## config.mk

```make
export PLATFORM = ihp-sg13g2
export DESIGN_NAME = bt_uart_word_rx
export DESIGN_NICKNAME = d
export VERILOG_FILES = /design/src/rtl/bt_uart_pkg.sv /design/src/rtl/bt_rx_sync.sv /design/src/rtl/bt_uart_word_rx.sv
export SDC_FILE = /design/constraint.sdc
export NUM_CORES = 1
export LEC_CHECK = 0
export ABC_AREA = 1
export BUFFER_PORTS_ARGS = -buffer_cell sg13g2_buf_1
export CAP_MARGIN = 30
export CORE_ASPECT_RATIO = 0.9
export CORE_MARGIN = 30
export CORE_UTILIZATION = 50
export DETAILED_ROUTE_END_ITERATION = 6
export GPL_TIMING_DRIVEN = 0
export PLACE_DENSITY_LB_ADDON = 0.15
export SYNTH_ARGS = -nofsm -noshare
export SYNTH_HDL_FRONTEND = slang
export SYNTH_SLANG_ARGS = --single-unit
```

## constraint.sdc

```tcl
create_clock -name clock -period 1.3 [get_ports clock]
set_input_delay 0.325 -clock clock [delete_from_list [all_inputs] [get_ports clock]]
set_output_delay 0.325 -clock clock [all_outputs]
set_load 0.03 [all_outputs]
```

## src/rtl/bt_uart_pkg.sv

```systemverilog
// Shared types and constants for the Bluetooth UART receive path.
package bt_uart_pkg;

  typedef enum logic [1:0] {
    ST_IDLE  = 2'd0,
    ST_START = 2'd1,
    ST_DATA  = 2'd2,
    ST_STOP  = 2'd3
  } rx_state_e;

  localparam int unsigned DATA_BITS = 8;
  localparam int unsigned WORD_BITS = 16;

  // Width able to count 0..clks-1; never narrower than one bit.
  function automatic int unsigned tick_width(input int unsigned clks);
    if (clks <= 32'd2) begin
      return 32'd1;
    end
    return unsigned'($clog2(clks));
  endfunction

endpackage

```

## src/rtl/bt_rx_sync.sv

```systemverilog
// Reset-to-1 flop chain bringing an asynchronous idle-high input into the clock domain.
module bt_rx_sync #(
  parameter int unsigned SYNC_STAGES = 2
) (
  input  logic clk,
  input  logic rst_n,
  input  logic d,
  output logic q
);

  logic [SYNC_STAGES-1:0] sync_q;
  logic [SYNC_STAGES-1:0] sync_d;

  always_comb begin
    sync_d = {sync_q[SYNC_STAGES-2:0], d};
  end

  always_ff @(posedge clk or negedge rst_n) begin
    if (!rst_n) begin
      sync_q <= '1;
    end else begin
      sync_q <= sync_d;
    end
  end

  assign q = sync_q[SYNC_STAGES-1];

endmodule

```

## src/rtl/bt_uart_word_rx.sv

```systemverilog
// 8N1 UART receiver that pairs bytes into 16-bit words behind a valid/ack handshake,
// with sticky framing and overrun flags.
module bt_uart_word_rx
  import bt_uart_pkg::*;
#(
  parameter int unsigned CLKS_PER_BIT = 10,
  parameter int unsigned SYNC_STAGES  = 2
) (
  input  logic                 clock,
  input  logic                 resetn,
  input  logic                 rxd,
  input  logic                 bt_state,
  input  logic                 clear_err,
  input  logic                 word_ack,
  output logic [DATA_BITS-1:0] byte_out,
  output logic                 byte_valid,
  output logic [WORD_BITS-1:0] word_out,
  output logic                 word_valid,
  output logic                 frame_err,
  output logic                 overrun,
  output logic                 busy
);

  localparam int unsigned TW = tick_width(CLKS_PER_BIT);
  localparam logic [TW-1:0] TICK_HALF = TW'(CLKS_PER_BIT / 2 - 1);
  localparam logic [TW-1:0] TICK_LAST = TW'(CLKS_PER_BIT - 1);
  localparam logic [2:0]    BIT_LAST  = 3'(DATA_BITS - 1);

  logic rxs;

  rx_state_e            state_q, state_d;
  logic [TW-1:0]        tick_q, tick_d;
  logic [2:0]           bit_q, bit_d;
  logic [DATA_BITS-1:0] shift_q, shift_d;
  logic                 half_q, half_d;
  logic [DATA_BITS-1:0] hi_q, hi_d;
  logic [DATA_BITS-1:0] byte_out_q, byte_out_d;
  logic                 byte_valid_q, byte_valid_d;
  logic [WORD_BITS-1:0] word_out_q, word_out_d;
  logic                 word_valid_q, word_valid_d;
  logic                 frame_err_q, frame_err_d;
  logic                 overrun_q, overrun_d;

  bt_rx_sync #(
    .SYNC_STAGES(SYNC_STAGES)
  ) u_rxd_sync (
    .clk  (clock),
    .rst_n(resetn),
    .d    (rxd),
    .q    (rxs)
  );

  // Next-state, deserialiser and word-pairing logic
  always_comb begin
    state_d      = state_q;
    tick_d       = tick_q;
    bit_d        = bit_q;
    shift_d      = shift_q;
    half_d       = half_q;
    hi_d         = hi_q;
    byte_out_d   = byte_out_q;
    byte_valid_d = 1'b0;
    word_out_d   = word_out_q;
    word_valid_d = word_valid_q & ~word_ack;
    frame_err_d  = frame_err_q & ~clear_err;
    overrun_d    = overrun_q & ~clear_err;

    if (!bt_state) begin
      // Link down: abandon any partial byte or word, keep delivered state
      state_d = ST_IDLE;
      tick_d  = '0;
      bit_d   = '0;
      half_d  = 1'b0;
    end else begin
      case (state_q)
        ST_IDLE: begin
          if (!rxs) begin
            state_d = ST_START;
            tick_d  = '0;
          end
        end
        ST_START: begin
          if (tick_q == TICK_HALF) begin
            tick_d  = '0;
            bit_d   = '0;
            state_d = rxs ? ST_IDLE : ST_DATA;
          end else begin
            tick_d = tick_q + TW'(1);
          end
        end
        ST_DATA: begin
          if (tick_q == TICK_LAST) begin
            shift_d = {rxs, shift_q[DATA_BITS-1:1]};
            tick_d  = '0;
            bit_d   = bit_q + 3'd1;
            if (bit_q == BIT_LAST) begin
              state_d = ST_STOP;
            end
          end else begin
            tick_d = tick_q + TW'(1);
          end
        end
        ST_STOP: begin
          if (tick_q == TICK_LAST) begin
            state_d = ST_IDLE;
            tick_d  = '0;
            if (rxs) begin
              byte_out_d   = shift_q;
              byte_valid_d = 1'b1;
              if (!half_q) begin
                hi_d   = shift_q;
                half_d = 1'b1;
              end else begin
                half_d = 1'b0;
                if (!word_valid_q || word_ack) begin
                  word_out_d   = {hi_q, shift_q};
                  word_valid_d = 1'b1;
                end else begin
                  overrun_d = 1'b1;
                end
              end
            end else begin
              frame_err_d = 1'b1;
              half_d      = 1'b0;
            end
          end else begin
            tick_d = tick_q + TW'(1);
          end
        end
        default: begin
          state_d = ST_IDLE;
        end
      endcase
    end
  end

  always_ff @(posedge clock or negedge resetn) begin
    if (!resetn) begin
      state_q      <= ST_IDLE;
      tick_q       <= '0;
      bit_q        <= '0;
      shift_q      <= '0;
      half_q       <= 1'b0;
      hi_q         <= '0;
      byte_out_q   <= '0;
      byte_valid_q <= 1'b0;
      word_out_q   <= '0;
      word_valid_q <= 1'b0;
      frame_err_q  <= 1'b0;
      overrun_q    <= 1'b0;
    end else begin
      state_q      <= state_d;
      tick_q       <= tick_d;
      bit_q        <= bit_d;
      shift_q      <= shift_d;
      half_q       <= half_d;
      hi_q         <= hi_d;
      byte_out_q   <= byte_out_d;
      byte_valid_q <= byte_valid_d;
      word_out_q   <= word_out_d;
      word_valid_q <= word_valid_d;
      frame_err_q  <= frame_err_d;
      overrun_q    <= overrun_d;
    end
  end

  assign byte_out   = byte_out_q;
  assign byte_valid = byte_valid_q;
  assign word_out   = word_out_q;
  assign word_valid = word_valid_q;
  assign frame_err  = frame_err_q;
  assign overrun    = overrun_q;
  assign busy       = (state_q != ST_IDLE);

endmodule

```

==> results of run 1 <==
[cell type report]
type                            count  area, um2
Clock buffer                        9      130.6
Fill cell                         472       3554
Timing Repair Buffer               60      453.6
Inverter                           22      119.8
Buffer                             13      114.3
Multi-Input combinational cell    170       1433
Sequential cell                    56       2749
[metal layers]
metal	vias up	track usage [%]	wire length (um)
Metal5	-	0	0
Metal4	0	0	97
Metal3	16	8.265	3949
Metal2	869	10.80	3945
Metal1	1028	-	-
[cells by family (layout without fill, tap and decap cells)]
| kind of cell | after synthesis | in the layout | synth area share, % |
|---|---|---|---|
| simple gates | 132 | 132 | 24.23 |
| flops | 56 | 56 | 62.40 |
| compound gates | 35 | 35 | 7.222 |
| buf+inv | 35 | 104 | 5.159 |
| xor+xnor | 3 | 3 | 0.9905 |
[sequential cells by signal, indices dropped and copies added, names as in the netlist]
name / cells
byte_out: 8
word_valid: 1
bit_q: 3
byte_valid: 1
hi_q: 8
frame_err: 1
tick_q: 4
u_rxd_sync.sync_q: 2
state_q: 2
half_q: 1
shift_q: 8
overrun: 1
word_out: 16
[stage by stage]
step	hold WS (ns)	cells	cell area [um2]	utilization [%]	power [mW]
final	0.1919	330	5000	58.45	3.468
after global routing	0.1657	330	5000	58.45	3.584
after CTS	0.1787	326	4939	57.73	3.472
after detailed placement	0.1842	315	4788	55.97	2.879
after global placement	0.1850	295	4643	54.27	2.863
after floorplan	0.1836	261	4396	-	2.764
[synth_stat cells (2+ instances only)]
library cell and number:
nor2b_1 3, nand4_1 16, nand2b_1 5, buf_2 3, xnor2_1 3, nor2_1 24
buf_1 9, dfrbpq_1 56, nand3_1 7, a21oi_1 10, nor3_1 2, inv_1 22
nand2_1 72, o21ai_1 25
[final timing paths]
check / from / to / slack, ns
max in group asynchronous: resetn / byte_out[6] / 0.20
worst min-delay path: rxd / u_rxd_sync.sync_q[0] / 0.19
min in group asynchronous: resetn / half_q / 0.47
worst max-delay path: tick_q[0] / word_out[12] / 0.06
worst max register to register: tick_q[0] / word_out[12] / 0.06
worst min register to register: u_rxd_sync.sync_q[0] / u_rxd_sync.sync_q[1] / 0.20
[timing repair]
item                                    in CTS  in global routing
endpoints found under the setup margin      25                 32
gates resized for setup                      3                 12
setup buffers                                2                  4
[power groups by stage]
stage	Sequential, mW	Combinational, mW	Clock, mW
3_5_place_dp	2.53	0.348	0
5_1_grt	2.52	0.398	0.666
2_1_floorplan	2.53	0.232	0
4_1_cts	2.50	0.348	0.623
3_3_place_gp	2.54	0.327	0
6_report	2.51	0.353	0.601
==> impl_results.md, run 1 <==
- Crit-path leading delay family: buffers and inverters
- Mean Syn Cell Area: between 15 and 20 um2
- Yosys warns: 1
- Fmax: 809.1 MHz
- Slowest library cell on the worst path: dfrbpq_2
- Post-synth top area share: 62.40%
- Crit path arrival time: 1.36 ns
- Nets: 338
- Clock root cell: buf_4
- Sw frac: 18.69%
- CTS H-tree depth: 3
- Max FO, Critical Path: 8
- VDD IR max: 0.004653 V
- Die Wd: 158.8 um
- Gate power share: 10.2%
- Synthesized instance count: 261
- Synthesized flop and latch total: 56
- Worst hold path type: input port to register
- Top FF cell, synth: dfrbpq_1
- Area grow syn2layout: 13.74%
- Library cells used by synthesis: 18
- Most frequent cells in the layout: nand2_1 (72), buf_1 (61), dfrbpq_1 (53)
- Worst EP required: 1.42 ns
- Max-fanout violation count: 0
- Worst Clk Skew: 0.004747 ns
- Fin crit period: 1.236 ns
- RePlAce Congestion: just over 0.5
- Fraction of layout cells with a size suffix above 1: 8.485%
- Hold-fix buffers, CTS: 0
- Antenna Violating Nets Remaining: 0
- Port bufs: 34
- Total grt overflow: 0
- Vias: 1,913
- Hold Crit Depth: 2
- Detailed Route WL: ~8 mm
- Detailed Route Iter0 Violations: 89
- Commonest non-fill, non-tap cell in the layout: nand2_1
- CTS tree: done
- Clock power share: 17.3%
- CP Launch Type: register
- Wire per inst: about 24 um
- Global-route wire length before repair: between 10 and 15 mm
- Cell-internal power: 2.820 mW
- Core Rows: 23
- CTS max path bufs: 2
- P_leak: 241.9 nW
- Antenna cell count: 0
- Cell Area, Synth: 0.004396 mm2
- Endpoints failing setup: 0
- Syn nets: around 270
- Final WS setup: 0.06404 ns
- Register area share after synthesis: between 60% and 70%
- Gr usage total: 4.691%
- Cell Chain, Critical Path: nand2_1, inv_1, nand2_2, nor3_2, buf_2, nand3_1, buf_2, buf_4, buf_2, nand2_1, nand2_1
- Largest net degree at the start of global routing: 9
- DP HPWL: 6.227 mm
- Via density per instance: slightly below 6
- Sw Pwr: 0.6483 mW
- Total CTS buffers: 9
- Vias in the first global route: 2,049
- Pwr Density: 693.6 mW/mm2
- Sequential power share: around 73%
- Tap cells: 0
- Largest stage delay on the critical path: 0.22 ns
- Ranking of synthesized cells by area: dfrbpq_1 (62%), nand2_1 (12%), o21ai_1 (5.2%)
- Crit path kind: register to register
- CP Depth: 11
- Synth area leader: dfrbpq_1
- Final TNS setup: 0 ns
- Final Max Slew Viols: 0
- Worst-path clk slew: 0.05 ns
- Final worst-path cycle share: 95.07%
- Worst slack, placed: -0.3374 ns
- Status: finished clean
- Die span in y: between 100 and 150 um
- Full die area: 0.02366 mm2
- Slew @ Worst Pin: 0.2209 ns
- Slew headroom: 91.19%
- CP endpoint kind: register
- Worst-Skew Late Latency: 0.23 ns
- Initial antenna violation count: 0
- DRT Pass-1 Iters: 4
- Core ar.: 0.008555 mm2
- MaxCap Viol Count: 0
- Starting Density: between 50 and 60%
- R2R depth: 11
- Final Hold Fails: 0
- Buffer and inverter count on the worst path: 5
- CTS Sinks: 56
- Drt drc: 0
- Boundary pin count: 35
(Power assumes the default switching activity.)
==> run 2, diff against run 1 <==
- CORE_ASPECT_RATIO: 0.9 -> 0.7
- MAX_ROUTING_LAYER: not set -> Metal4
==> run 2 against run 1 <==
Effect of this change: global-route usage is 1.7 points higher; worst hold slack lost 0.0025 ns; sequential power about the same; combinational power grew 3%; maximum frequency up 3.9%; via count fell by 0.52%; flip-flop and latch count did not move; final cell count is 0.61% higher; clock power down 1%; register-to-register slack better by 0.05 ns; critical path depth decreased by 2; first-iteration DRC count shrank 2.2%.
==> impl_results.md, run 2 (same netlist as run 1, synthesis figures left out) <==
- Final Max Slew Viols: 0 (unchanged)
- Fmax: 840.4 MHz (was 809.1 MHz)
- Most frequent cells in the layout: nand2_1 (72), buf_1 (63), dfrbpq_1 (53) (was nand2_1 (72), buf_1 (61), dfrbpq_1 (53))
- Crit path kind: register to register (unchanged)
- Pwr Density: 689.0 mW/mm2 (was 693.6 mW/mm2)
- Antenna cell count: 0 (unchanged)
- Detailed Route WL: 7.967 mm (was 7.992 mm)
- Worst-path clk slew: 0.05 ns (about the same)
- P_leak: 230.1 nW (was 241.9 nW)
- Slew headroom: 90.68% (was 91.19%)
- Drt drc: 0 (unchanged)
- Worst EP required: 1.42 ns (about the same)
- Max FO, Critical Path: 8 (unchanged)
- Gr usage total: 6.431% (was 4.691%)
- RSZ-0062 raised after global routing: false
- CTS H-tree depth: 3 (unchanged)
- Boundary pin count: 35 (unchanged)
- DRT Metal2 WL: 3.800 mm (was 3.945 mm)
- CP endpoint kind: register (unchanged)
- DP HPWL: 6.259 mm (was 6.227 mm)
- Fin crit period: 1.190 ns (was 1.236 ns)
- Inst Count DP: 315 (unchanged)
- Full die area: 0.02382 mm2 (was 0.02366 mm2)
- Antenna Violating Nets Remaining: 0 (unchanged)
- Vias in the first global route: 2,089 (was 2,049)
- Via density per instance: 5.732 (was 5.797)
- Final Hold Fails: 0 (unchanged)
- Slew @ Worst Pin: 0.2336 ns (was 0.2209 ns)
- CTS Sinks: 56 (unchanged)
- Min Hold Slack: 0.1894 ns (was 0.1919 ns)
- Port bufs: 34 (unchanged)
- MaxCap Viol Count: 0 (unchanged)
- VDD IR max: 0.01066 V (was 0.004653 V)
- Initial antenna violation count: 0 (unchanged)
- Area grow syn2layout: 14.53% (was 13.74%)
- Nets: 340 (was 338)
- Max-fanout violation count: 0 (unchanged)
- CTS tree: done (unchanged)
- Worst hold path type: input port to register (unchanged)
- Commonest non-fill, non-tap cell in the layout: nand2_1 (unchanged)
- Crit path arrival time: 1.31 ns (was 1.36 ns)
- Die span in y: 138.5 um (was 149.0 um)
- Core Rows: 20 (was 23)
- Worst Clk Skew: 0.005438 ns (was 0.004747 ns)
- Hold-fix buffers, CTS: 0 (unchanged)
- DR WL Metal4: 25 um (was 97 um)
- Total grt overflow: 0 (unchanged)
- Clock root cell: buf_4 (unchanged)
- Worst slack, placed: -0.3534 ns (was -0.3374 ns)
- Worst-Skew Late Latency: 0.23 ns (about the same)
- Global-route wire length before repair: 12.64 mm (was 12.44 mm)
- CP Launch Type: register (unchanged)
- Core ar.: 0.008419 mm2 (was 0.008555 mm2)
- Starting Density: 52.22% (was 51.39%)
- Final TNS setup: 0 ns (unchanged)
- Vias: 1,903 (was 1,913)
- Status: finished clean (unchanged)
- Final worst-path cycle share: 91.53% (was 95.07%)
- Max FFs per register: 16 (unchanged)
- Total CTS buffers: 9 (unchanged)
- RePlAce Congestion: 0.5915 (was 0.5065)
- Metal3 WL: 4.141 mm (was 3.949 mm)
- Final WS setup: 0.1101 ns (was 0.06404 ns)
- Fraction of layout cells with a size suffix above 1: 8.434% (was 8.485%)
- Non-filler cells, final: 332 (was 330)
- Top layer in use: Metal4 (unchanged)
- DRT Pass-1 Iters: 4 (unchanged)
- Endpoints failing setup: 0 (unchanged)
- Wire per inst: 24.00 um (was 24.22 um)
- CTS max path bufs: 2 (unchanged)
- Detailed Route Iter0 Violations: 87 (was 89)
- Die Wd: 172.1 um (was 158.8 um)
- Tap cells: 0 (unchanged)
- Largest net degree at the start of global routing: 9 (unchanged)
run 2: changes by cell type in the layout (fill, tap and decap cells not counted), sizes merged:
cell and change:
buf +2
run 2: metrics by stage:
step                      total power [mW]  instance area [um2]  utilization (%)
final                                3.469                 5035            59.81
after global routing                 3.596                 5035            59.81
after CTS                            3.461                 4942            58.71
after detailed placement             2.877                 4788            56.88
after global placement               2.864                 4643            55.15
after floorplan                      2.764                 4396                -
run 2: routing by layer:
metal,global-route usage [%],vias to the layer above
Metal1,-,1029
Metal2,10.09,860
Metal3,8.670,14
Metal5,-,-
Metal4,0,0
run 2: layout make-up:
class                      count  area [um2]
timing repair buffer          62       488.1
buffer                        13       114.3
clock buffer                   9       130.6
sequential                    56        2749
inverter                      22       119.8
multi-input combinational    170        1433
fill                         462        3384
run 2: timing repair:
| item | CTS | global route |
|---|---|---|
| setup buffers | 0 | 8 |
| pin swaps | 0 | 2 |
| resized for setup | 5 | 12 |
| setup endpoints to repair | 24 | 33 |
run 2: final timing paths:
path	start	end	slack (ns)	cells after the start
setup / recovery	state_q[0]	word_out[9]	0.11	9
setup reg to reg	state_q[0]	word_out[9]	0.11	9
hold / removal	rxd	u_rxd_sync.sync_q[0]	0.19	2
max in group asynchronous	resetn	byte_out[2]	0.25	4
hold reg to reg	u_rxd_sync.sync_q[0]	u_rxd_sync.sync_q[1]	0.20	0
min in group asynchronous	resetn	word_out[5]	0.41	2
run 2: worst max-delay path, stage by stage, from the launching register on:
cell	delay, ns
dfrbpq_1	0.27
nand2_1	0.12
nor3_2	0.14
buf_8	0.11
nand3_1	0.07
buf_2	0.11
buf_4	0.08
buf_4	0.09
nand2_1	0.04
nand2_1	0.05
run 2: power by group:
part | switching [mW] | internal, mW
combinational | 0.234 | 0.129
sequential | 0.0688 | 2.44
clock | 0.338 | 0.255
==> run 3, diff against run 2 <==
- CORE_ASPECT_RATIO: 0.7 -> 0.9
- clock period: 1.3 -> 1.15 ns (I/O delays scaled with it)
==> run 3 against run 2 <==
Effect of this change: flip-flop and latch count unchanged; largest cell class unchanged; non-clock buffer count rose by 9; via count is 3.6% higher; critical path type is now input port to register; critical endpoint is now word_out[15].
==> impl_results.md, run 3 (same netlist as run 1, synthesis figures left out) <==
- CP Depth: 13 (was 9)
- RePlAce Congestion: 0.6272 (was 0.5915)
- Endpoints failing setup: 0 (unchanged)
- Max FFs per register: 16 (unchanged)
- Global-route wire length before repair: 12.94 mm (was 12.64 mm)
- Largest stage delay on the critical path: 0.11 ns (was 0.27 ns)
- Clock root cell: buf_4 (unchanged)
- Core Rows: 23 (was 20)
- Final Max Slew Viols: 0 (unchanged)
- Pwr Density: 763.6 mW/mm2 (was 689.0 mW/mm2)
- Worst-Skew Late Latency: 0.23 ns (about the same)
- Core ar.: 0.008555 mm2 (was 0.008419 mm2)
- Largest net degree at the start of global routing: 9 (unchanged)
- Wire per inst: 24.26 um (was 24.00 um)
- Detailed Route Iter0 Violations: 110 (was 87)
- CTS H-tree depth: 3 (unchanged)
- Crit path kind: input port to register (was register to register)
- Power, Total: 3.980 mW (was 3.469 mW)
- Crit path arrival time: 1.24 ns (was 1.31 ns)
- Port bufs: 34 (unchanged)
- CTS tree: done (unchanged)
- Filler cell count: 462 (unchanged)
- Starting Density: 51.39% (was 52.22%)
- Fmax: 894.4 MHz
- Fin crit period: 1.118 ns
- Vias in the first global route: 2,114 (was 2,089)
- Drt drc: 0 (unchanged)
- R2R depth: 12 (was 9)
- Max FO, Critical Path: 6 (was 8)
- CTS max path bufs: 2 (unchanged)
- Nets: 349 (was 340)
- Tap cells: 0 (unchanged)
- Antenna Violating Nets Remaining: 0 (unchanged)
- Worst Clk Skew: 0.003680 ns (was 0.005438 ns)
- Die span in y: 149.0 um (was 138.5 um)
- VDD IR max: 0.007042 V (was 0.01066 V)
- DP HPWL: 6.227 mm (was 6.259 mm)
- CTS Sinks: 56 (unchanged)
- Worst-path clk slew: 0.05 ns (about the same)
- Crit-path leading delay family: buffers and inverters (was simple AND/OR/NAND/NOR gates)
- Total CTS buffers: 9 (unchanged)
- Slowest library cell on the worst path: nor3_2 (was dfrbpq_1)
- Via density per instance: 5.783 (was 5.732)
- Min Hold Slack: 0.1554 ns (was 0.1894 ns)
- Hold Crit Depth: 2 (unchanged)
- DRT Pass-1 Iters: 4 (unchanged)
- Area grow syn2layout: 18.57% (was 14.53%)
- CP Launch Type: input port (was register)
- Crit-path most repeated cell: buf_1 (was nand2_1)
- Gr usage total: 6.785% (was 6.431%)
- Buffer and inverter count on the worst path: 9 (was 4)
- Cell Chain, Critical Path: buf_2, inv_1, nor2_2, inv_1, nor3_2, buf_1, buf_1, buf_1, buf_1, buf_1, buf_1, nand4_1, nand2_1 (was nand2_1, nor3_2, buf_8, nand3_1, buf_2, buf_4, buf_4, nand2_1, nand2_1)
- Detailed Route WL: 8.274 mm (was 7.967 mm)
- Antenna cell count: 0 (unchanged)
- Slew @ Worst Pin: 0.2206 ns (was 0.2336 ns)
- CP endpoint kind: register (unchanged)
- Full die area: 0.02366 mm2 (was 0.02382 mm2)
- Final TNS setup: 0 ns (unchanged)
- MaxCap Viol Count: 0 (unchanged)
- Slew headroom: 91.20% (was 90.68%)
- Status: finished clean (unchanged)
- Vias: 1,972 (was 1,903)
- Commonest non-fill, non-tap cell in the layout: nand2_1 (unchanged)
- Most frequent cells in the layout: nand2_1 (67), buf_1 (62), dfrbpq_1 (49) (was nand2_1 (72), buf_1 (63), dfrbpq_1 (53))
- Boundary pin count: 35 (unchanged)
- Worst hold path type: input port to register (unchanged)
- Worst EP required: 1.27 ns (was 1.42 ns)
- Total grt overflow: 0 (unchanged)
- Fraction of layout cells with a size suffix above 1: 14.37% (was 8.434%)
- Final Hold Fails: 0 (unchanged)
- Die Wd: 158.8 um (was 172.1 um)
- Max-fanout violation count: 0 (unchanged)
- Final worst-path cycle share: a little over nine tenths
- P_leak: 232.2 nW (was 230.1 nW)
- Initial antenna violation count: 0 (unchanged)
## run 3: cell count changes in the layout (fill, tap and decap cells not counted), sizes merged
cell / change
buf: +9
## run 3: area by class of cell
| class | count | area [um2] | share of cell area (%) |
|---|---|---|---|
| Sequential cell | 56 | 2756 | 52.87 |
| Clock buffer | 9 | 130.6 | 2.506 |
| Buffer | 12 | 134.3 | 2.576 |
| Inverter | 22 | 121.6 | 2.332 |
| Multi-Input combinational cell | 170 | 1455 | 27.92 |
| Timing Repair Buffer | 72 | 615.1 | 11.80 |
## run 3: stage by stage
stage | instance area (um2) | std cells | utilization, % | setup slack (ns)
final | 5213 | 341 | 60.93 | 0.03193
after global routing | 5213 | 341 | 60.93 | -0.003287
after CTS | 5098 | 337 | 59.60 | 0.003645
after detailed placement | 4788 | 315 | 55.97 | -0.4499
after global placement | 4643 | 295 | 54.27 | -0.7225
after floorplan | 4396 | 261 | - | 0.02384
## run 3: repair_timing
item | 4_1_cts | 5_1_grt
setup buffers | 14 | 6
resized for setup | 23 | 26
hold buffers | 0 | 0
pin swaps | 1 | 5
setup endpoints to repair | 35 | 46
## run 3: worst paths after layout
path                                 startpoint                   end  slack [ns]
setup reg to reg                      tick_q[0]          word_out[15]        0.05
hold / removal                              rxd  u_rxd_sync.sync_q[0]        0.16
min in group asynchronous                resetn                half_q        0.44
setup / recovery                       bt_state          word_out[15]        0.03
max in group asynchronous                resetn           byte_out[6]        0.15
hold reg to reg            u_rxd_sync.sync_q[0]  u_rxd_sync.sync_q[1]        0.20
## run 3: power by group
part	internal (mW)	total, mW	switching [mW]
Clock	0.289	0.680	0.391
Sequential	2.77	2.83	0.0627
Combinational	0.166	0.468	0.302
## run 3: metal layers
metal / global-route usage [%] / vias to the layer above / wire length [um]
Metal1: - / 1056 / -
Metal2: 11.42 / 886 / 4157
Metal3: 8.395 / 30 / 3996
Metal4: 0 / 0 / 120
Metal5: - / - / 0
